$ cat src/rtl/fphub_pkg.sv
// Shared FP HUB adder types and constants: format widths, extended-mantissa width and the
// unpacked-operand record produced by fphub_unpack.
package fphub_pkg;

    localparam int unsigned M                   = 23;
    localparam int unsigned E                   = 8;
    localparam int unsigned extra_bits_mantissa = 7;

    function automatic int unsigned ext_width(input int unsigned m, input int unsigned xb);
        return m + xb;
    endfunction

    // Width of the alignment shifter datapath
    localparam int unsigned W = ext_width(M, extra_bits_mantissa);

    localparam logic [E-1:0] EXP_MAX = '1;

    typedef struct packed {
        logic         sign;
        logic [E-1:0] exp;
        logic [W-1:0] ext_man;
        logic         is_zero;
        logic         is_special;
    } operand_t;

endpackage

$ cat src/rtl/fphub_align_prep_if.sv
// Handshake and payload bundle of the FP HUB operand-preparation stage.
// The slave modport is the stage itself; the master modport is its environment.
interface fphub_align_prep_if;
    import fphub_pkg::*;

    logic           in_valid;
    logic           in_ready;
    logic [E+M:0]   x;
    logic [E+M:0]   y;
    logic           sub;

    logic           out_valid;
    logic           out_ready;
    logic [W-1:0]   man_big;
    logic [W-1:0]   man_small;
    logic [E:0]     shift_amount;
    logic [E-1:0]   exp_big;
    logic           sign_big;
    logic           eff_sub;
    logic           swap;
    logic           special;
    logic           zero_small;

    modport slave (
        input  in_valid, x, y, sub, out_ready,
        output in_ready, out_valid, man_big, man_small, shift_amount, exp_big,
               sign_big, eff_sub, swap, special, zero_small
    );

    modport master (
        output in_valid, x, y, sub, out_ready,
        input  in_ready, out_valid, man_big, man_small, shift_amount, exp_big,
               sign_big, eff_sub, swap, special, zero_small
    );

endinterface

$ cat src/rtl/fphub_unpack.sv
// Splits a HUB operand into fields and builds its extended mantissa
// {hidden, man, ILSB=1, zeros}; exponent 0 is an exact zero (no subnormals).
module fphub_unpack
    import fphub_pkg::*;
(
    input  logic [E+M:0] op,
    output operand_t     u
);

    logic [E-1:0] exp;

    assign exp = op[E+M-1:M];

    always_comb begin
        u            = '0;
        u.sign       = op[E+M];
        u.exp        = exp;
        u.is_zero    = (exp == '0);
        u.is_special = (exp == EXP_MAX);
        if (exp != '0) begin
            u.ext_man = {1'b1, op[M-1:0], 1'b1, {(extra_bits_mantissa-2){1'b0}}};
        end
    end

endmodule

$ cat src/rtl/fphub_align_prep.sv
// Two-stage operand preparation ahead of the FP HUB alignment shifter.
// Define FPHUB_ALIGN_SAT_EN to clamp shift_amount to the datapath width W.
module fphub_align_prep
    import fphub_pkg::*;
(
    input  logic               clk,
    input  logic               rst,
    fphub_align_prep_if.slave  bus
);

    localparam logic [E:0] SHIFT_SAT = (E+1)'(W);

    operand_t   ux, uy;
    operand_t   s1_x_q, s1_y_q;
    logic       s1_valid_q;
    logic       s1_sy_eff_q;
    logic       s1_mx_ge_my_q;
    logic [E:0] s1_d_q;

    logic       s2_can_load;
    logic       in_ready;
    logic       swap_c;
    logic [E:0] dist_c;
    logic [E:0] shift_c;

    fphub_unpack u_unpack_x (.op(bus.x), .u(ux));
    fphub_unpack u_unpack_y (.op(bus.y), .u(uy));

    // No skid buffer: readiness ripples combinationally from out_ready
    assign s2_can_load  = !bus.out_valid || bus.out_ready;
    assign in_ready     = !s1_valid_q || s2_can_load;
    assign bus.in_ready = in_ready;

    always_ff @(posedge clk) begin
        if (rst) begin
            s1_valid_q    <= 1'b0;
            s1_x_q        <= '0;
            s1_y_q        <= '0;
            s1_sy_eff_q   <= 1'b0;
            s1_mx_ge_my_q <= 1'b0;
            s1_d_q        <= '0;
        end else if (in_ready) begin
            s1_valid_q <= bus.in_valid;
            if (bus.in_valid) begin
                s1_x_q        <= ux;
                s1_y_q        <= uy;
                s1_sy_eff_q   <= uy.sign ^ bus.sub;
                s1_mx_ge_my_q <= (ux.ext_man >= uy.ext_man);
                s1_d_q        <= {1'b0, ux.exp} - {1'b0, uy.exp};
            end
        end
    end

    // Equal magnitudes keep x as the big operand
    always_comb begin
        swap_c = s1_d_q[E] || ((s1_d_q == '0) && !s1_mx_ge_my_q);
        dist_c = swap_c ? ('0 - s1_d_q) : s1_d_q;
`ifdef FPHUB_ALIGN_SAT_EN
        shift_c = (dist_c > SHIFT_SAT) ? SHIFT_SAT : dist_c;
`else
        shift_c = dist_c;
`endif
    end

    always_ff @(posedge clk) begin
        if (rst) begin
            bus.out_valid    <= 1'b0;
            bus.man_big      <= '0;
            bus.man_small    <= '0;
            bus.shift_amount <= '0;
            bus.exp_big      <= '0;
            bus.sign_big     <= 1'b0;
            bus.eff_sub      <= 1'b0;
            bus.swap         <= 1'b0;
            bus.special      <= 1'b0;
            bus.zero_small   <= 1'b0;
        end else if (s2_can_load) begin
            bus.out_valid <= s1_valid_q;
            if (s1_valid_q) begin
                bus.man_big      <= swap_c ? s1_y_q.ext_man : s1_x_q.ext_man;
                bus.man_small    <= swap_c ? s1_x_q.ext_man : s1_y_q.ext_man;
                bus.shift_amount <= shift_c;
                bus.exp_big      <= swap_c ? s1_y_q.exp : s1_x_q.exp;
                bus.sign_big     <= swap_c ? s1_sy_eff_q : s1_x_q.sign;
                bus.eff_sub      <= s1_x_q.sign ^ s1_sy_eff_q;
                bus.swap         <= swap_c;
                bus.special      <= s1_x_q.is_special || s1_y_q.is_special;
                bus.zero_small   <= swap_c ? s1_x_q.is_zero : s1_y_q.is_zero;
            end
        end
    end

    // SHIFT_SAT is only referenced in the saturating build
    logic unused_sat;
    assign unused_sat = ^SHIFT_SAT;

endmodule

$ cat src/flat_wrapper.sv
// flat-port wrapper written by rule: the top's interface ports become plain ports
module fphub_align_prep_flat import fphub_pkg::*;
  (clk, rst, bus_in_valid, bus_x, bus_y, bus_sub, bus_out_ready, bus_in_ready, bus_out_valid, bus_man_big, bus_man_small, bus_shift_amount, bus_exp_big, bus_sign_big, bus_eff_sub, bus_swap, bus_special, bus_zero_small);
  fphub_align_prep_if bus_i ();
  input  logic clk;
  input  logic rst;
  input wire logic [$bits(bus_i.in_valid)-1:0] bus_in_valid;
  input wire logic [$bits(bus_i.x)-1:0] bus_x;
  input wire logic [$bits(bus_i.y)-1:0] bus_y;
  input wire logic [$bits(bus_i.sub)-1:0] bus_sub;
  input wire logic [$bits(bus_i.out_ready)-1:0] bus_out_ready;
  output wire logic [$bits(bus_i.in_ready)-1:0] bus_in_ready;
  output wire logic [$bits(bus_i.out_valid)-1:0] bus_out_valid;
  output wire logic [$bits(bus_i.man_big)-1:0] bus_man_big;
  output wire logic [$bits(bus_i.man_small)-1:0] bus_man_small;
  output wire logic [$bits(bus_i.shift_amount)-1:0] bus_shift_amount;
  output wire logic [$bits(bus_i.exp_big)-1:0] bus_exp_big;
  output wire logic [$bits(bus_i.sign_big)-1:0] bus_sign_big;
  output wire logic [$bits(bus_i.eff_sub)-1:0] bus_eff_sub;
  output wire logic [$bits(bus_i.swap)-1:0] bus_swap;
  output wire logic [$bits(bus_i.special)-1:0] bus_special;
  output wire logic [$bits(bus_i.zero_small)-1:0] bus_zero_small;
  assign bus_i.in_valid = bus_in_valid;
  assign bus_i.x = bus_x;
  assign bus_i.y = bus_y;
  assign bus_i.sub = bus_sub;
  assign bus_i.out_ready = bus_out_ready;
  assign bus_in_ready = bus_i.in_ready;
  assign bus_out_valid = bus_i.out_valid;
  assign bus_man_big = bus_i.man_big;
  assign bus_man_small = bus_i.man_small;
  assign bus_shift_amount = bus_i.shift_amount;
  assign bus_exp_big = bus_i.exp_big;
  assign bus_sign_big = bus_i.sign_big;
  assign bus_eff_sub = bus_i.eff_sub;
  assign bus_swap = bus_i.swap;
  assign bus_special = bus_i.special;
  assign bus_zero_small = bus_i.zero_small;
  fphub_align_prep u_core (.clk(clk), .rst(rst), .bus(bus_i));
endmodule
$ cat config.mk
export PLATFORM = asap7
export DESIGN_NAME = fphub_align_prep_flat
export DESIGN_NICKNAME = d
export VERILOG_FILES = /design/src/rtl/fphub_pkg.sv /design/src/rtl/fphub_align_prep_if.sv /design/src/rtl/fphub_unpack.sv /design/src/rtl/fphub_align_prep.sv /design/src/flat_wrapper.sv
export SDC_FILE = /design/constraint.sdc
export NUM_CORES = 1
export LEC_CHECK = 0
export BUFFER_PORTS_ARGS = -buffer_cell BUFx2_ASAP7_75t_R
export CAP_MARGIN = 20
export CELL_PAD_IN_SITES_DETAIL_PLACEMENT = 0
export CELL_PAD_IN_SITES_GLOBAL_PLACEMENT = 1
export CORE_UTILIZATION = 40
export CORNER = BC
export DETAILED_ROUTE_END_ITERATION = 8
export PLACE_DENSITY = 0.81
export SYNTH_ARGS = -nofsm -noshare
export SYNTH_HDL_FRONTEND = slang
export SYNTH_SLANG_ARGS = --single-unit
$ cat constraint.sdc
# times in ps, capacitances in fF
create_clock -name clk -period 280 [get_ports clk]
set_input_delay 42 -clock clk [delete_from_list [all_inputs] [get_ports clk]]
set_output_delay 42 -clock clk [all_outputs]
set_load 5 [all_outputs]
==> flow_summary.html, run 1 <==
<table>
<tr><th>Metric</th><th>Value</th></tr>
<tr><th colspan="2">Synthesis</th></tr>
<tr><td>Largest cells by area after synthesis</td><td>DFFHQNx1_ASAP7_75t_R (37%), OA211x2_ASAP7_75t_R (12%), AOI211x1_ASAP7_75t_R (8.8%), NAND2x1_ASAP7_75t_R (7.3%), INVx1_ASAP7_75t_R (5.2%)</td></tr>
<tr><td>Cell taking the most area after synthesis</td><td>DFFHQNx1_ASAP7_75t_R</td></tr>
<tr><td>Average size of a mapped cell</td><td>~0.13 um^2</td></tr>
<tr><td>Post-Synthesis Cell Area</td><td>120 um^2</td></tr>
<tr><td>Most numerous cell in the Yosys netlist</td><td>DFFHQNx1_ASAP7_75t_R</td></tr>
<tr><td>Share of Yosys cell area claimed by the top area cell type</td><td>37.0%</td></tr>
<tr><td>Synthesized instance count</td><td>a little over 900</td></tr>
<tr><td>Yosys synthesis warning count</td><td>1</td></tr>
<tr><td>Fraction of registers with async set/reset</td><td>0%</td></tr>
<tr><td>Sequential fraction of the synthesis area</td><td>37.0%</td></tr>
<tr><td>#FFs+latches synth</td><td>between 150 and 200</td></tr>
<tr><td>Synth unique cells</td><td>39</td></tr>
<tr><td>Top post-synthesis cells by count</td><td>DFFHQNx1_ASAP7_75t_R (152), INVx1_ASAP7_75t_R (142), OA211x2_ASAP7_75t_R (123)</td></tr>
<tr><td>Primary FF master, synth</td><td>DFFHQNx1_ASAP7_75t_R</td></tr>
<tr><th colspan="2">STA</th></tr>
<tr><td>Slew Limit Headroom</td><td>about two fifths</td></tr>
<tr><td>Final number of hold-violating endpoints</td><td>0</td></tr>
<tr><td>Total Negative Setup Slacks</td><td>0 ps</td></tr>
<tr><td>Worst clock skew</td><td>between 6 and 7 ps</td></tr>
<tr><td>Smallest setup slack after layout</td><td>around 13 ps</td></tr>
<tr><td>Share of the clock period used by the worst path</td><td>between 90% and 100%</td></tr>
<tr><td>Max Transition Viols Final</td><td>0</td></tr>
<tr><td>Min Clock Period, post-route</td><td>around 270 ps</td></tr>
<tr><td>Pin slew with the least headroom to its limit</td><td>186 ps</td></tr>
<tr><td>Highest attainable clock frequency</td><td>~3.7 GHz</td></tr>
<tr><td>RSZ-0062 raised after global routing</td><td>false</td></tr>
<tr><td>Final-report setup violation count</td><td>0</td></tr>
<tr><th colspan="2">Cells and area</th></tr>
<tr><td>Synth-to-layout area growth</td><td>15.5%</td></tr>
<tr><td>Fill cell instance count of the final layout</td><td>roughly 1500</td></tr>
<tr><td>Area of combinational cells with multiple inputs</td><td>~62 um^2</td></tr>
<tr><td>Net count reported at finish</td><td>1116</td></tr>
<tr><td>Antenna cell count</td><td>0</td></tr>
<tr><td>Fraction of layout cells with a size suffix above 1</td><td>44.4%</td></tr>
<tr><td>Sequential cell area</td><td>about 44 um^2</td></tr>
<tr><th colspan="2">Die</th></tr>
<tr><td>Core area</td><td>between 200 and 300 um^2</td></tr>
<tr><td>Die boundary width</td><td>between 15 and 20 um</td></tr>
<tr><td>Height of the die</td><td>~19 um</td></tr>
<tr><td>Effective utilization at floorplan</td><td>approximately two fifths</td></tr>
<tr><td>Number of top-level pins</td><td>approximately 150</td></tr>
<tr><td>Num rows</td><td>63</td></tr>
<tr><td>DIE AREA</td><td>approximately 370 um^2</td></tr>
<tr><th colspan="2">Clock tree</th></tr>
<tr><td>Root buf cell</td><td>BUFx4_ASAP7_75t_R</td></tr>
<tr><td>Clock tree from TritonCTS</td><td>done</td></tr>
<tr><td>Number of buffers on the longest clock path</td><td>2</td></tr>
<tr><td>TritonCTS Buffers</td><td>17</td></tr>
<tr><td>Worst-skew pair later-pin latency</td><td>around 65 ps</td></tr>
<tr><td>Sinks on Clock Net</td><td>~150</td></tr>
<tr><td>H-tree levels</td><td>4</td></tr>
<tr><td>Clock transition at path regs</td><td>between 10 and 15 ps</td></tr>
<tr><th colspan="2">Worst setup path</th></tr>
<tr><td>Buf+Inv Stages, Crit Path</td><td>1</td></tr>
<tr><td>Endpoint of the worst setup timing path</td><td>u_core.bus.man_big[10]</td></tr>
<tr><td>Critical Path AT</td><td>between 300 and 400 ps</td></tr>
<tr><td>Launching element of the worst setup path</td><td>u_core.s1_d_q[0]</td></tr>
<tr><td>Reg2Reg Launch Point</td><td>u_core.s1_d_q[0]</td></tr>
<tr><td>Slowest stage cell, crit path</td><td>DFFHQNx1_ASAP7_75t_R</td></tr>
<tr><td>Critical R2R Capture</td><td>u_core.bus.man_big[10]</td></tr>
<tr><td>Cell breakdown of the critical path</td><td>AND5x2 &gt; AND3x1 &gt; AND2x2 &gt; AO21x2 &gt; BUFx3 &gt; NAND2x1 &gt; OA211x2 &gt; AOI211x1</td></tr>
<tr><td>Top fanout value on the critical path</td><td>23</td></tr>
<tr><td>Total stage count of the critical path</td><td>8</td></tr>
<tr><td>Crit path kind</td><td>reg -&gt; reg</td></tr>
<tr><td>Dominant delay contributor by cell family on the critical path</td><td>simple AND/OR/NAND/NOR gates</td></tr>
<tr><td>Endpoint required time on the critical path</td><td>roughly 330 ps</td></tr>
<tr><td>Startpoint Class</td><td>flip-flop</td></tr>
<tr><td>Reg2Reg Depth</td><td>8</td></tr>
<tr><td>Largest stage delay on the critical path</td><td>58 ps</td></tr>
<tr><td>CP Capture Type</td><td>flip-flop</td></tr>
<tr><td>Setup slack of the worst register-to-register path</td><td>13 ps</td></tr>
<tr><th colspan="2">Power and ir drop</th></tr>
<tr><td>Leakage dissipation</td><td>just over 0.08 uW</td></tr>
<tr><td>Total power after layout</td><td>2320 uW</td></tr>
<tr><td>Power Dens Cells</td><td>roughly 17000 nW/um^2</td></tr>
<tr><td>Worst ir drop on vdd</td><td>about 0.0064 V</td></tr>
<tr><th colspan="2">Place</th></tr>
<tr><td>Final weighted congestion in routability-driven placement</td><td>roughly 0.55</td></tr>
<tr><td>Dpl ws</td><td>between 8 and 9 ps</td></tr>
<tr><td>Post-detailed-placement half-perimeter wirelength</td><td>1980 um</td></tr>
<tr><td>Total of buffers placed on input and output ports</td><td>about 140</td></tr>
<tr><th colspan="2">Drt</th></tr>
<tr><td>Final ANT Viol Nets</td><td>0</td></tr>
<tr><td>Routed wire per std cell</td><td>2.25 um</td></tr>
<tr><td>Starting DRC count in detailed routing</td><td>around 230</td></tr>
<tr><td>First-pass DRT Iterations</td><td>4</td></tr>
<tr><td>DRC violation count after routing</td><td>0</td></tr>
<tr><td>Vias per cell</td><td>between 7 and 8</td></tr>
<tr><td>Routed Wire Length</td><td>2660 um</td></tr>
<tr><td>Via count of the routed design</td><td>about 8600</td></tr>
<tr><th colspan="2">Run</th></tr>
<tr><td>MaxCap Viol Count</td><td>0</td></tr>
<tr><th colspan="2">Global route</th></tr>
<tr><td>Largest net degree at the start of global routing</td><td>68</td></tr>
<tr><td>Gr ovfl total</td><td>0</td></tr>
<tr><td>Via count of the first global-routing pass</td><td>about 7700</td></tr>
<tr><td>Overall Global Routing Usage</td><td>roughly 9%</td></tr>
<tr><td>Wire length of the first global-routing pass</td><td>slightly above 4000 um</td></tr>
<tr><th colspan="2">Min path</th></tr>
<tr><td>Type of the most critical hold path</td><td>in -&gt; reg</td></tr>
<tr><th colspan="2">Run status</th></tr>
<tr><td>Status</td><td>completed</td></tr>
</table>
## cells in the final DEF (no fill, tap or decap), types with 2 or more instances in the layout
master and n:
AND2x2_ASAP7_75t_R 36, AND3x1_ASAP7_75t_R 11, AND4x1_ASAP7_75t_R 7, AND4x2_ASAP7_75t_R 2
AND5x1_ASAP7_75t_R 3, AO21x1_ASAP7_75t_R 29, AO222x2_ASAP7_75t_R 2, AO22x1_ASAP7_75t_R 27
AOI211x1_ASAP7_75t_R 60, AOI21x1_ASAP7_75t_R 7, AOI22x1_ASAP7_75t_R 5, BUFx10_ASAP7_75t_R 16
BUFx2_ASAP7_75t_R 155, BUFx24_ASAP7_75t_R 3, BUFx3_ASAP7_75t_R 19, BUFx6f_ASAP7_75t_R 7
CKINVDCx5p33_ASAP7_75t_R 3, CKINVDCx6p67_ASAP7_75t_R 3, DFFHQNx1_ASAP7_75t_R 152, FAx1_ASAP7_75t_R 3
INVx1_ASAP7_75t_R 141, INVx5_ASAP7_75t_R 2, INVx6_ASAP7_75t_R 2, MAJx2_ASAP7_75t_R 8
NAND2x1_ASAP7_75t_R 99, NOR2x1_ASAP7_75t_R 9, OA211x2_ASAP7_75t_R 123, OA21x2_ASAP7_75t_R 19
OA222x2_ASAP7_75t_R 4, OA22x2_ASAP7_75t_R 3, OAI21x1_ASAP7_75t_R 16, OAI22x1_ASAP7_75t_R 2
OR2x2_ASAP7_75t_R 29, OR3x1_ASAP7_75t_R 4, OR4x1_ASAP7_75t_R 2, OR4x2_ASAP7_75t_R 3
TIELOx1_ASAP7_75t_R 10, XNOR2x2_ASAP7_75t_R 11, XOR2x2_ASAP7_75t_R 9
## state kept, by name (all words and copies together), names as in the netlist
signal	count
u_core.s1_x_q	35
u_core.s1_y_q	34
u_core.bus.man_big	24
u_core.bus.man_small	24
u_core.bus.shift_amount	9
u_core.s1_d_q	9
u_core.bus.exp_big	8
u_core.bus.eff_sub	1
u_core.bus.out_valid	1
u_core.bus.sign_big	1
u_core.bus.special	1
u_core.bus.swap	1
u_core.bus.zero_small	1
u_core.s1_mx_ge_my_q	1
u_core.s1_sy_eff_q	1
u_core.s1_valid_q	1
## power by group
part / internal (uW) / total (uW) / switching [uW]
Clock: 496 / 893 / 397
Sequential: 889 / 933 / 43.5
Combinational: 225 / 494 / 268
## logic make-up (layout without fill, tap and decap cells)
logic type                 count (synthesis)  in the layout  share of synthesized area [%]
buffers and inverters                    224            356                           11.1
DFF                                      152            152                           37.0
and+or+nand+nor                          208            208                           15.7
other                                      1             10                         0.0365
AOI/OAI and AO/OA                        300            300                           32.1
xor gates and xnor gates                  20             20                           2.68
adders and majority gates                 11             11                           1.39
## worst reg2reg max path, stage delays in order, from the launching register on
cell and delay [ps]:
DFFHQNx1_ASAP7_75t_R 58, AND5x2_ASAP7_75t_R 35, AND3x1_ASAP7_75t_R 23, AND2x2_ASAP7_75t_R 20, AO21x2_ASAP7_75t_R 23, BUFx3_ASAP7_75t_R 28
NAND2x1_ASAP7_75t_R 24, OA211x2_ASAP7_75t_R 30, AOI211x1_ASAP7_75t_R 12
## layer usage
layer | track usage (%) | share of wire (%) | vias up | wire [um]
M1 | - | - | 3378 | -
M2 | 22.1 | 43 | 4617 | 1150
M3 | 15.2 | 43 | 460 | 1140
M4 | 3.33 | 9.9 | 103 | 263
M5 | 2.60 | 3.9 | 4 | 105
M6 | 0 | 0.038 | 0 | 1
M7 | 0 | 0 | - | 0
## worst min path at each step
stage	slack [ps]	to	from	cells after the start
2_1_floorplan	37	u_core.s1_x_q[7]	u_core.s1_x_q[7]	1
6_report	3	u_core.s1_y_q[37]	bus_y[28]	2
5_1_grt	0.6	u_core.s1_y_q[37]	bus_y[28]	2
3_5_place_dp	38	u_core.s1_y_q[7]	u_core.s1_y_q[7]	1
4_1_cts	0.6	u_core.s1_y_q[34]	bus_y[25]	2
3_3_place_gp	38	u_core.s1_y_q[7]	u_core.s1_y_q[7]	1
## through the flow
| step | hold WS [ps] | std cells | cell area, um^2 | utilization, % |
|---|---|---|---|---|
| 4_1_cts | 0.605 | 1179 | 138 | 47.0 |
| 3_3_place_gp | 37.9 | 1138 | 130 | 44.3 |
| 2_1_floorplan | 36.6 | 925 | 120 | - |
| 6_report | 3.20 | 1183 | 138 | 47.1 |
| 3_5_place_dp | 37.9 | 1138 | 130 | 44.3 |
| 5_1_grt | 0.645 | 1183 | 138 | 47.1 |
## what timing repair did
action / 4_1_cts / 5_1_grt
resized for setup: 0 / 0
endpoints found under the hold margin: 9 / 4
setup buffers: 0 / 0
hold buffers: 9 / 4
endpoints found under the setup margin: 0 / 0
## cell type report
class / count / area share (%)
Tap cell: 126 / 2.65
Timing Repair Buffer: 182 / 10.4
Tie cell: 10 / 0.316
Sequential cell: 152 / 32.0
Multi-Input combinational cell: 539 / 44.9
Inverter: 142 / 4.50
Clock inverter: 12 / 1.93
Clock buffer: 20 / 3.23
(Power assumes the default switching activity.)
==> run 2, diff against run 1 <==
- CORE_UTILIZATION: 40 -> 45
- PLACE_DENSITY: 0.81 -> default
- PLACE_DENSITY_LB_ADDON: default -> 0.25
==> run 2 against run 1 <==
Against the previous run:
- hold slack better by 1.1 ps
- via count down 1.2%
- clock skew shrank 1.8 ps
- flip-flop and latch count stayed put
- sequential power hardly changed
- fmax rose by 1.1%
- critical endpoint is now u_core.bus.man_small[25]
- highest routed layer is now M5
==> flow_summary.html, run 2 (same netlist as run 1, synthesis figures left out) <==
<table>
<tr><th>Metric</th><th>Value</th></tr>
<tr><th colspan="2">Run status</th></tr>
<tr><td>Status</td><td>completed</td></tr>
<tr><th colspan="2">Die</th></tr>
<tr><td>Number of top-level pins</td><td>153 (unchanged)</td></tr>
<tr><td>DIE AREA</td><td>336 um^2 (-10%)</td></tr>
<tr><td>Die boundary width</td><td>18.3 um (-5.1%)</td></tr>
<tr><td>Core area</td><td>263 um^2 (-10%)</td></tr>
<tr><td>Num rows</td><td>60 (-4.8%)</td></tr>
<tr><td>Effective utilization at floorplan</td><td>45.5% (+4.7 points)</td></tr>
<tr><td>Height of the die</td><td>18.3 um (-5.1%)</td></tr>
<tr><th colspan="2">Clock tree</th></tr>
<tr><td>H-tree levels</td><td>4 (unchanged)</td></tr>
<tr><td>Worst-skew pair later-pin latency</td><td>64 ps (about the same)</td></tr>
<tr><td>Root buf cell</td><td>BUFx4_ASAP7_75t_R</td></tr>
<tr><td>Clock tree from TritonCTS</td><td>done</td></tr>
<tr><td># hold bufs at CTS</td><td>2 (-7)</td></tr>
<tr><td>Post-CTS setup buffers</td><td>0 (unchanged)</td></tr>
<tr><td>Number of buffers on the longest clock path</td><td>2 (unchanged)</td></tr>
<tr><td>Clock transition at path regs</td><td>14 ps (about the same)</td></tr>
<tr><td>Post-cts repair resize count</td><td>0 (unchanged)</td></tr>
<tr><td>TritonCTS Buffers</td><td>17 (unchanged)</td></tr>
<tr><td>Sinks on Clock Net</td><td>152 (unchanged)</td></tr>
<tr><th colspan="2">Global route</th></tr>
<tr><td>Gr ovfl total</td><td>0 (unchanged)</td></tr>
<tr><td>Overall Global Routing Usage</td><td>9.18% (+0.44 points)</td></tr>
<tr><td>Via count of the first global-routing pass</td><td>7781 (+1.2%)</td></tr>
<tr><td>Wire length of the first global-routing pass</td><td>4010 um (-1.6%)</td></tr>
<tr><td>Largest net degree at the start of global routing</td><td>68 (unchanged)</td></tr>
<tr><th colspan="2">Place</th></tr>
<tr><td>Dpl ws</td><td>11.5 ps (+2.75 ps)</td></tr>
<tr><td>Placed Area</td><td>130 um^2 (unchanged)</td></tr>
<tr><td>Post-detailed-placement half-perimeter wirelength</td><td>1830 um (-7.8%)</td></tr>
<tr><td>Total of buffers placed on input and output ports</td><td>142 (unchanged)</td></tr>
<tr><td>Final weighted congestion in routability-driven placement</td><td>0.550 (-0.79%)</td></tr>
<tr><th colspan="2">Cells and area</th></tr>
<tr><td>Max FFs per register</td><td>35 (unchanged)</td></tr>
<tr><td>Commonest non-fill, non-tap cells in the layout</td><td>DFFHQNx1_ASAP7_75t_R (152), BUFx2_ASAP7_75t_R (150), INVx1_ASAP7_75t_R (141)</td></tr>
<tr><td>Fill cell instance count of the final layout</td><td>1453 (-4.2%)</td></tr>
<tr><td>Fin area</td><td>137 um^2 (-1.3%)</td></tr>
<tr><td>Net count reported at finish</td><td>1114 (-0.18%)</td></tr>
<tr><td>Most common cell after layout, fill and taps aside</td><td>DFFHQNx1_ASAP7_75t_R</td></tr>
<tr><td>Antenna cell count</td><td>0 (unchanged)</td></tr>
<tr><td>Synth-to-layout area growth</td><td>14.0%</td></tr>
<tr><td>Top register by number of flip-flops</td><td>u_core.s1_x_q</td></tr>
<tr><td>Biggest regs</td><td>u_core.s1_x_q (35), u_core.s1_y_q (34)</td></tr>
<tr><td>Fraction of layout cells with a size suffix above 1</td><td>44.3% (-0.11 points)</td></tr>
<tr><th colspan="2">Power and ir drop</th></tr>
<tr><td>Power Dens Cells</td><td>16400 nW/um^2 (-2.2%)</td></tr>
<tr><td>NetSw</td><td>669 uW (-5.7%)</td></tr>
<tr><td>Fraction of power spent switching nets</td><td>29.9% (-0.67 points)</td></tr>
<tr><td>Gate power share</td><td>21.9% (+0.6 points)</td></tr>
<tr><td>Sequential fraction of design power</td><td>41.6% (+1.4 points)</td></tr>
<tr><td>Clock network fraction of design power</td><td>36.5% (-2.0 points)</td></tr>
<tr><td>Total power after layout</td><td>2240 uW (-3.5%)</td></tr>
<tr><td>Worst ir drop on vdd</td><td>0.00558 V (-13%)</td></tr>
<tr><td>Internal power component</td><td>1570 uW (-2.6%)</td></tr>
<tr><td>Leakage dissipation</td><td>0.0812 uW (-0.69%)</td></tr>
<tr><th colspan="2">STA</th></tr>
<tr><td>Share of the clock period used by the worst path</td><td>94.5% (-1.0 points)</td></tr>
<tr><td>Smallest setup slack after layout</td><td>15.4 ps (+2.90 ps)</td></tr>
<tr><td>Max Transition Viols Final</td><td>0 (unchanged)</td></tr>
<tr><td>Final number of hold-violating endpoints</td><td>0 (unchanged)</td></tr>
<tr><td>Pin slew with the least headroom to its limit</td><td>135 ps (-50.7 ps)</td></tr>
<tr><td>Slew Limit Headroom</td><td>57.8% (+16 points)</td></tr>
<tr><td>Worst clock skew</td><td>4.54 ps (-1.77 ps)</td></tr>
<tr><td>RSZ-0062 raised after global routing</td><td>false</td></tr>
<tr><td>Total Negative Setup Slacks</td><td>0 ps (unchanged)</td></tr>
<tr><td>Min Clock Period, post-route</td><td>265 ps (-2.90 ps)</td></tr>
<tr><td>Final-report setup violation count</td><td>0 (unchanged)</td></tr>
<tr><td>Highest attainable clock frequency</td><td>3.78 GHz (+1.1%)</td></tr>
<tr><th colspan="2">Run</th></tr>
<tr><td>MaxCap Viol Count</td><td>0 (unchanged)</td></tr>
<tr><th colspan="2">Drt</th></tr>
<tr><td>Starting DRC count in detailed routing</td><td>211 (-8.7%)</td></tr>
<tr><td>Routed wire per std cell</td><td>2.17 um (-3.6%)</td></tr>
<tr><td>DRC violation count after routing</td><td>0 (unchanged)</td></tr>
<tr><td>First-pass DRT Iterations</td><td>4 (unchanged)</td></tr>
<tr><td>Routed Wire Length</td><td>2550 um (-4.2%)</td></tr>
<tr><td>Vias per cell</td><td>7.20 (-0.48%)</td></tr>
<tr><td>Final ANT Viol Nets</td><td>0 (unchanged)</td></tr>
<tr><td>Via count of the routed design</td><td>8463 (-1.2%)</td></tr>
<tr><th colspan="2">Min path</th></tr>
<tr><td>Hold Path Stages</td><td>3 (+1)</td></tr>
<tr><td>Type of the most critical hold path</td><td>in -&gt; reg</td></tr>
<tr><th colspan="2">Worst setup path</th></tr>
<tr><td>Reg2Reg Depth</td><td>8 (unchanged)</td></tr>
<tr><td>Critical Path AT</td><td>314 ps (-2 ps)</td></tr>
<tr><td>Endpoint required time on the critical path</td><td>330 ps (about the same)</td></tr>
<tr><td>CP Capture Type</td><td>flip-flop</td></tr>
<tr><td>Crit path kind</td><td>reg -&gt; reg</td></tr>
<tr><td>Startpoint Class</td><td>flip-flop</td></tr>
<tr><td>Top fanout value on the critical path</td><td>52 (+130%)</td></tr>
</table>
==> run 2: cell count changes in the layout (fill, tap and decap cells not counted), moves of 2 or more <==
cell,delta
BUFx2_ASAP7_75t_R,-5
BUFx6f_ASAP7_75t_R,+3
CKINVDCx6p67_ASAP7_75t_R,-3
BUFx24_ASAP7_75t_R,-2
BUFx3_ASAP7_75t_R,+2
BUFx4f_ASAP7_75t_R,+2
INVx3_ASAP7_75t_R,+2
INVx5_ASAP7_75t_R,+2
==> run 2: worst paths after layout <==
check	end	slack, ps	from
hold reg to reg	u_core.s1_y_q[7]	38	u_core.s1_y_q[7]
setup / recovery	u_core.bus.man_small[25]	15	u_core.s1_d_q[3]
hold / removal	u_core.s1_x_q[29]	4	bus_x[21]
setup reg to reg	u_core.bus.man_small[25]	15	u_core.s1_d_q[3]
==> run 2: stage by stage <==
stage	cells	hold slack (ps)	util (%)
finish	1175	4.29	51.9
CTS	1170	0.310	51.7
global placement	1136	37.8	49.5
global route	1175	1.22	51.9
detailed placement	1136	38.2	49.5
floorplan	925	36.6	-
==> run 2: cell type report <==
cell class | instances | area (um^2) | share of cell area, %
multi-input combinational | 539 | 62.2 | 45.5
sequential | 152 | 44.3 | 32.5
timing repair buffer | 180 | 14.2 | 10.4
inverter | 142 | 6.23 | 4.56
clock buffer | 22 | 4.34 | 3.18
tap | 120 | 3.50 | 2.56
clock inverter | 10 | 1.39 | 1.01
tie | 10 | 0.437 | 0.320
==> run 2: critical path: stages (launching register included) <==
cell and delay, ps:
DFFHQNx1_ASAP7_75t_R 49, AND5x2_ASAP7_75t_R 36, AND3x1_ASAP7_75t_R 23, AND2x2_ASAP7_75t_R 20, AO21x2_ASAP7_75t_R 19, BUFx6f_ASAP7_75t_R 19, NAND2x1_ASAP7_75t_R 9, OA211x2_ASAP7_75t_R 29
AOI211x1_ASAP7_75t_R 11
==> run 2: per-layer routing <==
metal	up-vias	routed length, um	GRT usage, %	share of wire, %
M7	-	0	0	0
M6	0	0	0	0
M5	0	75	2.42	2.9
M4	89	201	2.67	7.9
M3	407	1170	17.2	46
M2	4593	1110	22.8	43
M1	3374	-	-	-
==> run 2: power by group through the flow <==
stage	registers (uW)	clock network (uW)	logic, uW
2_1_floorplan	951	0	403
3_3_place_gp	957	0	488
3_5_place_dp	957	0	488
4_1_cts	933	824	490
5_1_grt	935	849	513
6_report	932	816	490
==> run 3, diff against run 2 <==
- MAX_ROUTING_LAYER: default -> M5
==> run 3 against run 2 <==
Against the previous run:
- via count shrank 1.1%
- highest routed layer unchanged
- count of clock-buffer cells in the layout up 1
- critical endpoint is now u_core.bus.man_small[27]
- first-iteration DRC count grew 26%
- worst setup slack worse by 1.9 ps
- register-to-register slack got worse by 2 ps
- sequential power about the same
- flip-flop and latch count did not move
- cell count shrank 0.34%
- power is 1.6% higher
==> flow_summary.html, run 3 (same netlist as run 1, synthesis figures left out) <==
<table>
<tr><th>Metric</th><th>Value</th></tr>
<tr><th colspan="2">STA</th></tr>
<tr><td>Total Negative Setup Slacks</td><td>0 ps (unchanged)</td></tr>
<tr><td>Final worst hold slack</td><td>4.02 ps (-0.272 ps)</td></tr>
<tr><td>Final-report setup violation count</td><td>0 (unchanged)</td></tr>
<tr><td>Pin slew with the least headroom to its limit</td><td>131 ps (-4.08 ps)</td></tr>
<tr><td>Min Clock Period, post-route</td><td>266 ps (+1.90 ps)</td></tr>
<tr><td>Share of the clock period used by the worst path</td><td>95.2% (+0.68 points)</td></tr>
<tr><td>Worst clock skew</td><td>3.76 ps (-0.784 ps)</td></tr>
<tr><td>RSZ-0062 raised after global routing</td><td>false</td></tr>
<tr><td>Final number of hold-violating endpoints</td><td>0 (unchanged)</td></tr>
<tr><td>Slew Limit Headroom</td><td>59.1% (+1.3 points)</td></tr>
<tr><td>Max Transition Viols Final</td><td>0 (unchanged)</td></tr>
<tr><td>Highest attainable clock frequency</td><td>3.75 GHz (-0.71%)</td></tr>
<tr><th colspan="2">Global route</th></tr>
<tr><td>Via count of the first global-routing pass</td><td>7762 (-0.24%)</td></tr>
<tr><td>Overall Global Routing Usage</td><td>12.0% (+2.8 points)</td></tr>
<tr><td>Wire length of the first global-routing pass</td><td>4010 um (+0.12%)</td></tr>
<tr><td>Gr ovfl total</td><td>0 (unchanged)</td></tr>
<tr><td>Largest net degree at the start of global routing</td><td>68 (unchanged)</td></tr>
<tr><th colspan="2">Run</th></tr>
<tr><td>MaxCap Viol Count</td><td>0 (unchanged)</td></tr>
<tr><th colspan="2">Drt</th></tr>
<tr><td>Starting DRC count in detailed routing</td><td>266 (+26%)</td></tr>
<tr><td>First-pass DRT Iterations</td><td>6 (+2)</td></tr>
<tr><td>DRC violation count after routing</td><td>0 (unchanged)</td></tr>
<tr><td>Routed Wire Length</td><td>2550 um (-0.20%)</td></tr>
<tr><td>Vias per cell</td><td>7.15 (-0.73%)</td></tr>
<tr><td>Via count of the routed design</td><td>8373 (-1.1%)</td></tr>
<tr><td>Final ANT Viol Nets</td><td>0 (unchanged)</td></tr>
<tr><td>Routed wire per std cell</td><td>2.17 um (+0.14%)</td></tr>
<tr><th colspan="2">Die</th></tr>
<tr><td>Core area</td><td>263 um^2 (unchanged)</td></tr>
<tr><td>Effective utilization at floorplan</td><td>45.5% (unchanged)</td></tr>
<tr><td>Die boundary width</td><td>18.3 um (unchanged)</td></tr>
<tr><td>Height of the die</td><td>18.3 um (unchanged)</td></tr>
<tr><td>Number of top-level pins</td><td>153 (unchanged)</td></tr>
<tr><td>Num rows</td><td>60 (unchanged)</td></tr>
<tr><td>DIE AREA</td><td>336 um^2 (unchanged)</td></tr>
<tr><th colspan="2">Place</th></tr>
<tr><td>Post-detailed-placement half-perimeter wirelength</td><td>1820 um (-0.30%)</td></tr>
<tr><td>Final weighted congestion in routability-driven placement</td><td>0.595 (+8.1%)</td></tr>
<tr><td># placed instances</td><td>1134 (-0.18%)</td></tr>
<tr><td>Total of buffers placed on input and output ports</td><td>142 (unchanged)</td></tr>
<tr><th colspan="2">Clock tree</th></tr>
<tr><td>Post-CTS setup buffers</td><td>0 (unchanged)</td></tr>
<tr><td>Number of buffers on the longest clock path</td><td>2 (unchanged)</td></tr>
<tr><td>Clock tree from TritonCTS</td><td>done</td></tr>
<tr><td>Clock transition at path regs</td><td>15 ps (about the same)</td></tr>
<tr><td>TritonCTS Buffers</td><td>17 (unchanged)</td></tr>
<tr><td>Worst-skew pair later-pin latency</td><td>62 ps (-2 ps)</td></tr>
<tr><td>Root buf cell</td><td>BUFx4_ASAP7_75t_R</td></tr>
<tr><td>Post-cts repair resize count</td><td>0 (unchanged)</td></tr>
<tr><td>H-tree levels</td><td>4 (unchanged)</td></tr>
<tr><td>Sinks on Clock Net</td><td>152 (unchanged)</td></tr>
<tr><th colspan="2">Cells and area</th></tr>
<tr><td>Commonest non-fill, non-tap cells in the layout</td><td>DFFHQNx1_ASAP7_75t_R (152), BUFx2_ASAP7_75t_R (150), INVx1_ASAP7_75t_R (141)</td></tr>
<tr><td>Fraction of layout cells with a size suffix above 1</td><td>44.1% (-0.21 points)</td></tr>
<tr><td>Most common cell after layout, fill and taps aside</td><td>DFFHQNx1_ASAP7_75t_R</td></tr>
<tr><td>Net count reported at finish</td><td>1110 (-0.36%)</td></tr>
<tr><td>Biggest regs</td><td>u_core.s1_x_q (35), u_core.s1_y_q (34)</td></tr>
<tr><td>Final non-filler cell total</td><td>1171 (-0.34%)</td></tr>
<tr><td>Top register by number of flip-flops</td><td>u_core.s1_x_q</td></tr>
<tr><td>Synth-to-layout area growth</td><td>14.1%</td></tr>
<tr><td>Antenna cell count</td><td>0 (unchanged)</td></tr>
<tr><td>Max FFs per register</td><td>35 (unchanged)</td></tr>
<tr><th colspan="2">Min path</th></tr>
<tr><td>Type of the most critical hold path</td><td>in -&gt; reg</td></tr>
<tr><th colspan="2">Power and ir drop</th></tr>
<tr><td>Power Dens Cells</td><td>16600 nW/um^2 (+1.5%)</td></tr>
<tr><td>Leakage dissipation</td><td>0.0812 uW (about the same)</td></tr>
<tr><td>Worst ir drop on vdd</td><td>0.00582 V (+4.3%)</td></tr>
<tr><td>Total power after layout</td><td>2270 uW (+1.6%)</td></tr>
<tr><th colspan="2">Worst setup path</th></tr>
<tr><td>Startpoint Class</td><td>flip-flop</td></tr>
<tr><td>Endpoint required time on the critical path</td><td>327 ps (-3 ps)</td></tr>
<tr><td>Critical Path AT</td><td>313 ps (about the same)</td></tr>
<tr><td>Crit path kind</td><td>reg -&gt; reg</td></tr>
<tr><td>CP Capture Type</td><td>flip-flop</td></tr>
<tr><td>Top fanout value on the critical path</td><td>46 (-12%)</td></tr>
<tr><th colspan="2">Run status</th></tr>
<tr><td>Status</td><td>completed</td></tr>
</table>
[run 3: changes by cell type in the layout (fill, tap and decap cells not counted), sizes merged]
cell,before,now
CKINVDC,2,3
BUF,202,199
INV,150,148
[run 3: what timing repair did]
| item | CTS | global route |
|---|---|---|
| endpoints found under the hold margin | 2 | 3 |
| endpoints found under the setup margin | 0 | 0 |
| hold buffers | 2 | 3 |
[run 3: critical path, cell delays in order (launching register included)]
cell and delay, ps:
DFFHQNx1_ASAP7_75t_R 50, AND5x2_ASAP7_75t_R 36, AND3x1_ASAP7_75t_R 23, AND2x2_ASAP7_75t_R 20, AO21x2_ASAP7_75t_R 19, BUFx6f_ASAP7_75t_R 17
NAND2x1_ASAP7_75t_R 9, OA211x2_ASAP7_75t_R 29, AOI211x1_ASAP7_75t_R 11
[run 3: area by class of cell]
cell class / instances / area (um^2)
sequential: 152 / 44.3
fill: 1464 / 127
timing repair buffer: 176 / 13.8
clock inverter: 9 / 1.52
clock buffer: 23 / 4.69
inverter: 142 / 6.23
tie: 10 / 0.437
tap: 120 / 3.50
multi-input combinational: 539 / 62.2
[run 3: worst paths after layout]
check                                      start                        to  slack [ps]  depth (start not counted)
worst max-delay path            u_core.s1_d_q[2]  u_core.bus.man_small[27]          14                          8
worst min-delay path                   bus_x[26]         u_core.s1_x_q[35]           4                          2
worst max register to register  u_core.s1_d_q[2]  u_core.bus.man_small[27]          14                          8
worst min register to register  u_core.s1_y_q[7]          u_core.s1_y_q[7]          38                          1
[run 3: per-layer routing]
metal  vias to the layer above  GRT usage, %  wire [um]
M2                        4527          23.3       1140
M3                         389          17.1       1170
M7                           -             -          0
M5                           0          2.55         72
M4                          91          2.21        166
M1                        3366             -          -
M6                           0             -          0
[run 3: stage by stage]
stage	cell area, um^2	utilization [%]	setup slack (ps)
2_1_floorplan	120	-	34.2
3_3_place_gp	130	49.4	11.6
3_5_place_dp	130	49.4	10.8
4_1_cts	137	51.8	28.2
5_1_grt	137	51.9	11.5
6_report	137	51.9	13.5
[run 3: where the power goes]
group          total [uW]  internal [uW]  switching (uW)  leakage, uW
Combinational         487            221             266       0.0515
Clock                 855            493             362      0.00519
Sequential            932            890            42.1       0.0245
